**src/rtl/gt_tx_seq_ctrl.sv**
```systemverilog
// TX gearbox sequencer: drives the external sequence count, stalls the word stream
// on the gearbox pause cycle through a 2-deep FIFO, and fills empty slots with idle blocks.
module gt_tx_seq_ctrl #(
  parameter int          SEQ_MAX     = 32,
  parameter logic [63:0] IDLE_DATA   = 64'h1E00_0000_0000_0000,
  parameter logic [1:0]  IDLE_HEADER = 2'b10,
  parameter int          CNT_W       = 16
) (
  input  logic             USER_CLK,
  input  logic             SYSTEM_RESET_N,
  input  logic             ENABLE,
  input  logic [63:0]      S_DATA,
  input  logic [1:0]       S_HEADER,
  input  logic             S_VALID,
  output logic             S_READY,
  output logic [63:0]      TX_DATA,
  output logic [1:0]       TX_HEADER,
  output logic [6:0]       TX_SEQUENCE,
  output logic [CNT_W-1:0] IDLE_CNT
);

  localparam logic [6:0] SEQ_MAX7 = 7'(SEQ_MAX);

  typedef struct packed {
    logic [1:0]  hdr;
    logic [63:0] data;
  } word_t;

  localparam word_t IDLE_WORD = '{hdr: IDLE_HEADER, data: IDLE_DATA};

  logic [6:0]       seq_q, seq_d;
  logic [1:0]       cnt_q, cnt_d, wr_lvl;
  logic             rdy_q, rdy_d;
  word_t            buf_q [2];
  word_t            buf_d [2];
  word_t            tx_q, tx_d;
  logic [CNT_W-1:0] idle_cnt_q, idle_cnt_d;
  logic             pause, push, pop, idle_ins;

  always_comb begin
    seq_d = '0;
    if (ENABLE) seq_d = (seq_q == SEQ_MAX7) ? 7'd0 : seq_q + 7'd1;
    pause    = ENABLE && (seq_d == SEQ_MAX7);
    push     = S_VALID && rdy_q;
    pop      = ENABLE && !pause && (cnt_q != 2'd0);
    idle_ins = ENABLE && !pause && (cnt_q == 2'd0);
    cnt_d    = cnt_q + {1'b0, push} - {1'b0, pop};
    rdy_d    = (cnt_d < 2'd2);
  end

  // Head lives in slot 0; a pop shifts, and the new word lands after whatever remains.
  always_comb begin
    buf_d  = buf_q;
    wr_lvl = cnt_q - {1'b0, pop};
    if (pop) buf_d[0] = buf_q[1];
    if (push) buf_d[wr_lvl[0]] = '{hdr: S_HEADER, data: S_DATA};
  end

  always_comb begin
    tx_d       = tx_q;
    idle_cnt_d = idle_cnt_q;
    if (!ENABLE || idle_ins) tx_d = IDLE_WORD;
    else if (pop)            tx_d = buf_q[0];
    if (idle_ins && !(&idle_cnt_q)) idle_cnt_d = idle_cnt_q + 1'b1;
  end

  always_ff @(posedge USER_CLK) begin
    if (!SYSTEM_RESET_N) begin
      seq_q      <= '0;
      cnt_q      <= '0;
      rdy_q      <= 1'b0;
      buf_q[0]   <= '0;
      buf_q[1]   <= '0;
      tx_q       <= '0;
      idle_cnt_q <= '0;
    end else begin
      seq_q      <= seq_d;
      cnt_q      <= cnt_d;
      rdy_q      <= rdy_d;
      buf_q      <= buf_d;
      tx_q       <= tx_d;
      idle_cnt_q <= idle_cnt_d;
    end
  end

  assign S_READY     = rdy_q;
  assign TX_DATA     = tx_q.data;
  assign TX_HEADER   = tx_q.hdr;
  assign TX_SEQUENCE = seq_q;
  assign IDLE_CNT    = idle_cnt_q;

endmodule

```
**config.mk**
```make
export PLATFORM = asap7
export DESIGN_NAME = gt_tx_seq_ctrl
export DESIGN_NICKNAME = d
export VERILOG_FILES = /design/src/rtl/gt_tx_seq_ctrl.sv
export SDC_FILE = /design/constraint.sdc
export NUM_CORES = 1
export LEC_CHECK = 0
export ABC_CLOCK_PERIOD_IN_PS = 390
export BUFFER_PORTS_ARGS = -buffer_cell BUFx3_ASAP7_75t_R
export CAP_MARGIN = 20
export CORE_UTILIZATION = 40
export CORNER = TC
export CTS_CLUSTER_DIAMETER = 5
export DETAILED_ROUTE_END_ITERATION = 6
export PLACE_DENSITY = 0.67
export REMOVE_ABC_BUFFERS = 1
export SLEW_MARGIN = 10
export SYNTH_ARGS = -nofsm -noshare
export SYNTH_HDL_FRONTEND = slang
export SYNTH_SLANG_ARGS = --single-unit
```
**constraint.sdc**
```tcl
# times in ps, capacitances in fF
create_clock -name USER_CLK -period 390 [get_ports USER_CLK]
set_input_delay 58.5 -clock USER_CLK [delete_from_list [all_inputs] [get_ports USER_CLK]]
set_output_delay 58.5 -clock USER_CLK [all_outputs]
set_load 1 [all_outputs]
```
==> run summary, run 1 <==
GLOBAL ROUTING
---------------------------------------------------------------------------------
Wire length of the first global-routing pass                              4.41 mm
Global routing usage summed across all routing layers                       7.53%
Sum of overflow across all layers after global routing                          0
Largest net degree at the start of global routing                             162
Vias in the first global route                                              9,192

CLOCK TREE
---------------------------------------------------------------------------------
Worst-skew pair later-pin latency                                           94 ps
Bufs on Longest Clock Path                                                      3
Post-CTS setup buffers                                                          0
Clock-pin transition on the worst setup and hold timing paths               14 ps
Number of levels in the clock H-tree                                            2
Sink Count                                                                    224
Clock tree from TritonCTS                                                   built
Root buffer cell                                                     BUFx4_ASAP7_75t_R
Number of buffers created by CTS                                               36

YOSYS
---------------------------------------------------------------------------------
Number of cells produced by synthesis                                       1,105
Largest cells by area after synthesis                                DFFHQNx1_ASAP7_75t_R, OA211x2_ASAP7_75t_R, NAND2x1_ASAP7_75t_R
Sequential element share of the synthesized area                            45.2%
Count of distinct cell types in the synthesized netlist                        32
Mapped Area                                                               145 µm²
Share of Yosys cell area claimed by the top area cell type                  45.2%
Average cell area after synthesis                                       0.131 µm²
Yosys synthesis warning count                                                   1
Area leader, netlist                                                 DFFHQNx1_ASAP7_75t_R
Count of state elements after synthesis                                       224

FLOORPLAN
---------------------------------------------------------------------------------
Top-level port count                                                          160
Floorplan die area                                                        441 µm²
Width of the die                                                          21.0 µm
Initial Utilization                                                         40.4%
Rows                                                                           70
Area of the core                                                          358 µm²
Die Ht                                                                    21.0 µm

POWER AND IR DROP
---------------------------------------------------------------------------------
Ratio of total power to cell area                                     9080 nW/µm²
Peak VDD IR                                                               2.49 mV
Tot Pwr                                                                 0.00159 W
Leakage                                                                    182 nW

ROUTING
---------------------------------------------------------------------------------
Via/cell ratio                                                               6.60
Final ANT Viol Nets                                                             0
Drt total wl                                                              2.73 mm
Number of optimization iterations in the first detailed-route pass              3
Total via count in the routed design                                        9,841
Initial detailed-routing violation count                                      272
DRC violations left                                                             0
Wirelength per Cell                                                       1.83 µm

WORST SETUP PATH
---------------------------------------------------------------------------------
Cells on worst reg2reg path                                                     8
Worst r2r src                                                        TX_SEQUENCE[2]
Largest fanout of any net on the critical path                                 37
Setup crit end                                                          buf_q[81]
Data arrival, critical path                                                459 ps
Setup crit end kind                                                          flop
FF-to-FF End                                                            buf_q[81]
Critical path type                                                   flop to flop
Critical Path Source Type                                                    flop
Required time worst endpoint                                               467 ps
Reg2reg setup slack                                                          9 ps
Startpoint of the worst setup timing path                            TX_SEQUENCE[2]

FINAL LAYOUT
---------------------------------------------------------------------------------
Final net count                                                             1,398
Most common library cell in the layout ignoring fill and taps        DFFHQNx1_ASAP7_75t_R
# fillers                                                                   1,737
Non-Filler Instances                                                        1,491
Final core utilization                                                      48.9%
Top library cells by usage in the layout, fill and taps aside        DFFHQNx1_ASAP7_75t_R, NAND2x1_ASAP7_75t_R, OA211x2_ASAP7_75t_R
Syn-to-layout area delta                                                    21.2%
Diode count                                                                     0
Share of layout cells above drive strength 1                                51.5%

OUTCOME
---------------------------------------------------------------------------------
Violated checks                                                        slew limit
Outcome                                                              complete, but fails checks

PLACEMENT
---------------------------------------------------------------------------------
Number of placed cells counting well taps                                   1,363
Post-Place Setup Slack                                                    16.3 ps
Number of input and output port buffers inserted                              159
Post-DP HPWL                                                              1.80 mm
Routability congestion estimate from global placement                       0.534

STA
---------------------------------------------------------------------------------
Setup slack after layout                                                  8.91 ps
Worst Max-Slew Pin Slew                                                    340 ps
Fmax                                                                     2.62 GHz
Clock Skews                                                               6.29 ps
Number of max-slew violations in the final report                              28
TNS Setup                                                                    0 ps
Final number of hold-violating endpoints                                        0
Final setup violation count                                                     0
RSZ-0062 raised after global routing                                           no
Final critical path time including I/O delays and setup                    381 ps
Relative slew slack                                                        -6.10%
Final worst-path cycle share                                                97.7%

JOB
---------------------------------------------------------------------------------
Max_cap viols                                                                   0

HOLD PATH
---------------------------------------------------------------------------------
Class of the tightest hold or removal check                          input pin to flop

layer usage:
layer  vias up  wire (µm)  track usage (%)
M2        5181       1150             18.1
M3         424       1260             14.2
M4         135        211             2.39
M1        4101          -                -
M6           0          0                0
M7           -          0                0
M5           0        111             2.27
kinds of logic (layout without fill, tap and decap cells):
logic type	count (synthesis)	after routing	share of synthesized area [%]
xor gates and xnor gates	8	8	0.908
adders and majority gates	1	1	0.0908
DFF	224	224	45.2
and+or+nand+nor	329	329	20.2
AOI/OAI and AO/OA	298	298	23.7
buffers and inverters	245	491	9.87
worst min-delay path by stage:
stage	from	endpoint	slack, ps	depth (start not counted)
after global routing	S_VALID	cnt_q[0]	1	3
final	ENABLE	TX_SEQUENCE[3]	10	3
after detailed placement	IDLE_CNT[15]	IDLE_CNT[15]	56	1
after CTS	S_VALID	cnt_q[0]	5	3
after global placement	IDLE_CNT[15]	IDLE_CNT[15]	57	1
after floorplan	IDLE_CNT[15]	IDLE_CNT[15]	55	1
state kept, by name (all words and copies together), names as in the netlist:
register	flops
buf_q	132
TX_DATA	64
IDLE_CNT	16
TX_SEQUENCE	7
TX_HEADER	2
cnt_q	2
S_READY	1
cell usage after synthesis:
library cell,n
AO211x2_ASAP7_75t_R,3
OA211x2_ASAP7_75t_R,204
AO221x1_ASAP7_75t_R,2
AO21x2_ASAP7_75t_R,2
OAI21x1_ASAP7_75t_R,8
BUFx4f_ASAP7_75t_R,6
INVx1_ASAP7_75t_R,161
AND2x2_ASAP7_75t_R,74
OR4x1_ASAP7_75t_R,7
BUFx2_ASAP7_75t_R,56
NOR2x1_ASAP7_75t_R,8
AND4x1_ASAP7_75t_R,6
OA21x2_ASAP7_75t_R,68
OR2x2_ASAP7_75t_R,6
XNOR2x1_ASAP7_75t_R,2
XNOR2x2_ASAP7_75t_R,5
MAJx2_ASAP7_75t_R,1
AO31x2_ASAP7_75t_R,1
OR3x1_ASAP7_75t_R,8
NAND3x1_ASAP7_75t_R,2
DFFHQNx1_ASAP7_75t_R,224
AOI21x1_ASAP7_75t_R,3
OR5x2_ASAP7_75t_R,1
BUFx6f_ASAP7_75t_R,9
AND3x1_ASAP7_75t_R,9
AOI211x1_ASAP7_75t_R,3
NAND2x1_ASAP7_75t_R,206
XOR2x2_ASAP7_75t_R,1
OR5x1_ASAP7_75t_R,1
AND5x1_ASAP7_75t_R,1
AO21x1_ASAP7_75t_R,4
BUFx3_ASAP7_75t_R,13
layout make-up:
type / count / area [µm²] / area share, %
repair buffers: 269 / 24.9 / 14.2
clock inverters: 12 / 1.05 / 0.599
clock buffers: 49 / 7.83 / 4.47
multi-input cells: 636 / 65.0 / 37.1
well taps: 140 / 4.08 / 2.33
inverters: 161 / 7.04 / 4.02
flip-flops and latches: 224 / 65.3 / 37.3
power by group:
part	leakage [nW]	total (W)	internal (W)	switching (W)
registers	49.6	0.000740	0.000720	0.0000202
logic	121	0.000177	0.000102	0.0000748
clock network	11.7	0.000673	0.000394	0.000279
metrics by stage:
stage               instance area (µm²)  hold slack, ps
CTS                                 175            5.14
global route                        175            1.25
floorplan                           137            54.5
finish                              175            9.94
global placement                    161            56.6
detailed placement                  161            56.5
repair_timing:
action / in CTS / in global routing
hold buffers: 67 / 0
endpoints found under the hold margin: 68 / 0
endpoints found under the setup margin: 0 / 33
gates resized for setup: 0 / 5
worst max-delay path: stages (launching register included):
cell                  delay, ps
DFFHQNx1_ASAP7_75t_R         56
OR5x2_ASAP7_75t_R            69
XNOR2x1_ASAP7_75t_R          30
OR2x2_ASAP7_75t_R            28
OA211x2_ASAP7_75t_R          36
AOI211x1_ASAP7_75t_R         31
BUFx6f_ASAP7_75t_R           34
AND2x2_ASAP7_75t_R           34
OA21x2_ASAP7_75t_R           21
No activity file was read; power rests on OpenSTA's default activity.
==> inputs of run 2 (changes only) <==
--- a/config.mk
+++ b/config.mk
@@ -15,3 +15,2 @@
 export PLACE_DENSITY = 0.67
-export REMOVE_ABC_BUFFERS = 1
 export SLEW_MARGIN = 10
==> constraint.sdc (replaced) <==
# times in ps, capacitances in fF
create_clock -name USER_CLK -period 390 [get_ports USER_CLK]
set_input_delay 0 -clock USER_CLK [delete_from_list [all_inputs] [get_ports USER_CLK]]
set_output_delay 0 -clock USER_CLK [all_outputs]
set_load 1 [all_outputs]
==> run 2 against run 1 <==
  * The flow finishes with violations (setup timing)
  * Global-route usage up 0.88 points
  * Flip-flop and latch count stayed put
  * Utilization up 5.2 points
  * Via count up 14%
  * First-iteration DRC count down 26%
  * Hold slack improved by 0.38 ps
  * Count of clock-buffer cells in the layout up 2
  * Clock skew rose by 2.9 ps
  * Critical path type unchanged
  * Largest cell class unchanged
  * Highest routed layer is now M7
==> run summary, run 2 (synthesized netlist as in run 1, its figures left out) <==
OUTCOME
---------------------------------------------------------------------------------
Outcome                                                              complete, but fails checks
Violated checks                                                      setup timing

FLOORPLAN
---------------------------------------------------------------------------------
Die Ht                                                                    21.0 µm
Top-level port count                                                          160
Width of the die                                                          21.0 µm
Rows                                                                           70
Area of the core                                                          358 µm²
Initial Utilization                                                         40.4%
Floorplan die area                                                        441 µm²

STA
---------------------------------------------------------------------------------
Worst hold slack after final layout                                       10.3 ps
Fmax                                                                     2.46 GHz
Setup slack after layout                                                 -16.6 ps
Final setup violation count                                                    16
Final worst-path cycle share                                                 104%
Final critical path time including I/O delays and setup                    407 ps
Relative slew slack                                                         35.7%
TNS Setup                                                                 -194 ps
Worst Max-Slew Pin Slew                                                    206 ps
Clock Skews                                                               9.22 ps
Final number of hold-violating endpoints                                        0
Number of max-slew violations in the final report                               0

CLOCK TREE
---------------------------------------------------------------------------------
Root buffer cell                                                     BUFx4_ASAP7_75t_R
Sink Count                                                                    224
Worst-skew pair later-pin latency                                          103 ps
Post-CTS setup buffers                                                          0
Number of buffers created by CTS                                               30
Bufs on Longest Clock Path                                                      3
Clock-pin transition on the worst setup and hold timing paths               16 ps
Clock tree from TritonCTS                                                   built
Number of levels in the clock H-tree                                            1

FINAL LAYOUT
---------------------------------------------------------------------------------
Share of layout cells above drive strength 1                                59.7%
Non-Filler Instances                                                        1,755
Number of flip-flops under the largest register name                          132
# fillers                                                                   1,650
Final net count                                                             1,663
Most common library cell in the layout ignoring fill and taps        BUFx2_ASAP7_75t_R
Syn-to-layout area delta                                                    34.1%
Top library cells by usage in the layout, fill and taps aside        BUFx2_ASAP7_75t_R, DFFHQNx1_ASAP7_75t_R, OA211x2_ASAP7_75t_R
Diode count                                                                     0
Largest register by flop count                                              buf_q

GLOBAL ROUTING
---------------------------------------------------------------------------------
Sum of overflow across all layers after global routing                          0
Global routing usage summed across all routing layers                       8.41%
GR M2 Demand/Resource                                                       19.3%
M4 Resource Use GR                                                          2.13%
Largest net degree at the start of global routing                              80
Wire length of the first global-routing pass                              4.95 mm
Routing usage on M3                                                         16.9%
Busiest grt layer                                                              M2
Vias in the first global route                                             10,400

POWER AND IR DROP
---------------------------------------------------------------------------------
Switching portion of total power                                            22.6%
Switching Power                                                        0.000366 W
Power share of the clock group                                              40.8%
Relative contribution of combinational cells to total power                 13.7%
Internal cell power                                                     0.00126 W
Ratio of total power to cell area                                     8370 nW/µm²
Proportion of power drawn by flip-flops and latches                         45.5%
Leakage                                                                    197 nW
Peak VDD IR                                                               2.75 mV

ROUTING
---------------------------------------------------------------------------------
Initial detailed-routing violation count                                      202
Number of optimization iterations in the first detailed-route pass              4
Wirelength per Cell                                                       1.78 µm
DRC violations left                                                             0
Total via count in the routed design                                       11,200
Final ANT Viol Nets                                                             0
Drt total wl                                                              3.12 mm
Via/cell ratio                                                               6.38

WORST SETUP PATH
---------------------------------------------------------------------------------
Most Frequent Cell on Critical Path                                  AO21x2_ASAP7_75t_R
Critical Path Source Type                                                    flop
Setup crit end kind                                                          flop
Reg2reg setup slack                                                        -17 ps
Crit path depth                                                                 8
Buffers and inverters on the worst path                                         1
Required time worst endpoint                                               474 ps
Critical path type                                                   flop to flop
Cells on worst reg2reg path                                                     8
Worst-path cell with the longest stage delay                         DFFHQNx1_ASAP7_75t_R
FF-to-FF End                                                            buf_q[25]
Cells along the critical path                                        OR3x1, MAJx2, AO21x2, AO21x2, AO211x2, BUFx24, NAND2x1, OA211x2
Worst r2r src                                                        TX_SEQUENCE[2]
Family with the most delay on the worst path                         compound AO/OA/AOI/OAI gates
Data arrival, critical path                                                490 ps
Startpoint of the worst setup timing path                            TX_SEQUENCE[2]
Delay of the slowest cell on the worst path                                 57 ps
Largest fanout of any net on the critical path                                 61
Setup crit end                                                          buf_q[25]

YOSYS
---------------------------------------------------------------------------------
Number of nets produced by synthesis                                        1,175

HOLD PATH
---------------------------------------------------------------------------------
Class of the tightest hold or removal check                          input pin to flop
Source of the worst hold timing path                                      S_VALID

PLACEMENT
---------------------------------------------------------------------------------
Number of placed cells counting well taps                                   1,356
Routability congestion estimate from global placement                       0.540
Post-DP HPWL                                                              1.81 mm
Number of input and output port buffers inserted                              159

JOB
---------------------------------------------------------------------------------
Max_cap viols                                                                   0

[run 2: changes by cell type in the layout (fill, tap and decap cells not counted), moves of 3 or more]
cell | previous run | this run
BUFx3_ASAP7_75t_R | 177 | 181
BUFx10_ASAP7_75t_R | 3 | 9
BUFx2_ASAP7_75t_R | 71 | 354
NAND2x1_ASAP7_75t_R | 206 | 203
BUFx8_ASAP7_75t_R | 32 | 28
INVx3_ASAP7_75t_R | 6 | 1
NAND2x2_ASAP7_75t_R | 0 | 3
INVx5_ASAP7_75t_R | 6 | 1
BUFx6f_ASAP7_75t_R | 20 | 9
[run 2: routing by layer]
layer | part of all wire [%] | up-vias | wire length [µm]
M7 | 0.19 | - | 6
M6 | 0 | 2 | 0
M5 | 4.3 | 4 | 134
M4 | 8.1 | 160 | 252
M3 | 48 | 561 | 1500
M2 | 39 | 5841 | 1220
M1 | - | 4631 | -
[run 2: cell type report]
class	count	area (µm²)	share of cell area (%)
well taps	140	4.08	2.11
repair buffers	540	43.6	22.5
multi-input cells	636	65.2	33.6
clock inverters	3	0.496	0.256
flip-flops and latches	224	65.3	33.7
inverters	161	7.06	3.64
clock buffers	51	8.22	4.24
[run 2: worst min-delay path by stage]
stage	cells past startpoint	slack (ps)	to
after floorplan	1	19	buf_q[0]
after global placement	2	32	TX_SEQUENCE[1]
after detailed placement	2	32	TX_SEQUENCE[1]
after CTS	4	-41	buf_q[43]
after global routing	7	4	buf_q[104]
final	8	10	cnt_q[1]
[run 2: what timing repair did]
item / CTS / global route
hold buffers: 285 / 60
endpoints found under the setup margin: 0 / 18
hold endpoints to repair: 146 / 47
resized for setup: 0 / 4
[run 2: per-stage QoR]
| stage | area, µm² | setup WS (ps) | power, W | utilization [%] |
|---|---|---|---|---|
| final | 194 | -16.6 | 0.00162 | 54.1 |
| after global routing | 194 | -15.3 | 0.00167 | 54.1 |
| after CTS | 189 | 12.7 | 0.00162 | 52.8 |
| after detailed placement | 160 | 22.4 | 0.000921 | 44.6 |
| after global placement | 160 | 25.4 | 0.000921 | 44.6 |
| after floorplan | 145 | 15.5 | 0.000888 | - |
[run 2: power groups by stage]
stage	clock network (W)	logic, W	registers, W
2_1_floorplan	0	0.000129	0.000758
3_3_place_gp	0	0.000160	0.000760
3_5_place_dp	0	0.000161	0.000760
4_1_cts	0.000669	0.000209	0.000739
5_1_grt	0.000694	0.000233	0.000739
6_report	0.000662	0.000222	0.000739
[run 2: worst register-to-register path: stages (launching register included)]
cell and delay (ps):
DFFHQNx1_ASAP7_75t_R 57, OR3x1_ASAP7_75t_R 46, MAJx2_ASAP7_75t_R 37, AO21x2_ASAP7_75t_R 34
AO21x2_ASAP7_75t_R 35, AO211x2_ASAP7_75t_R 36, BUFx24_ASAP7_75t_R 34, NAND2x1_ASAP7_75t_R 77
OA211x2_ASAP7_75t_R 31
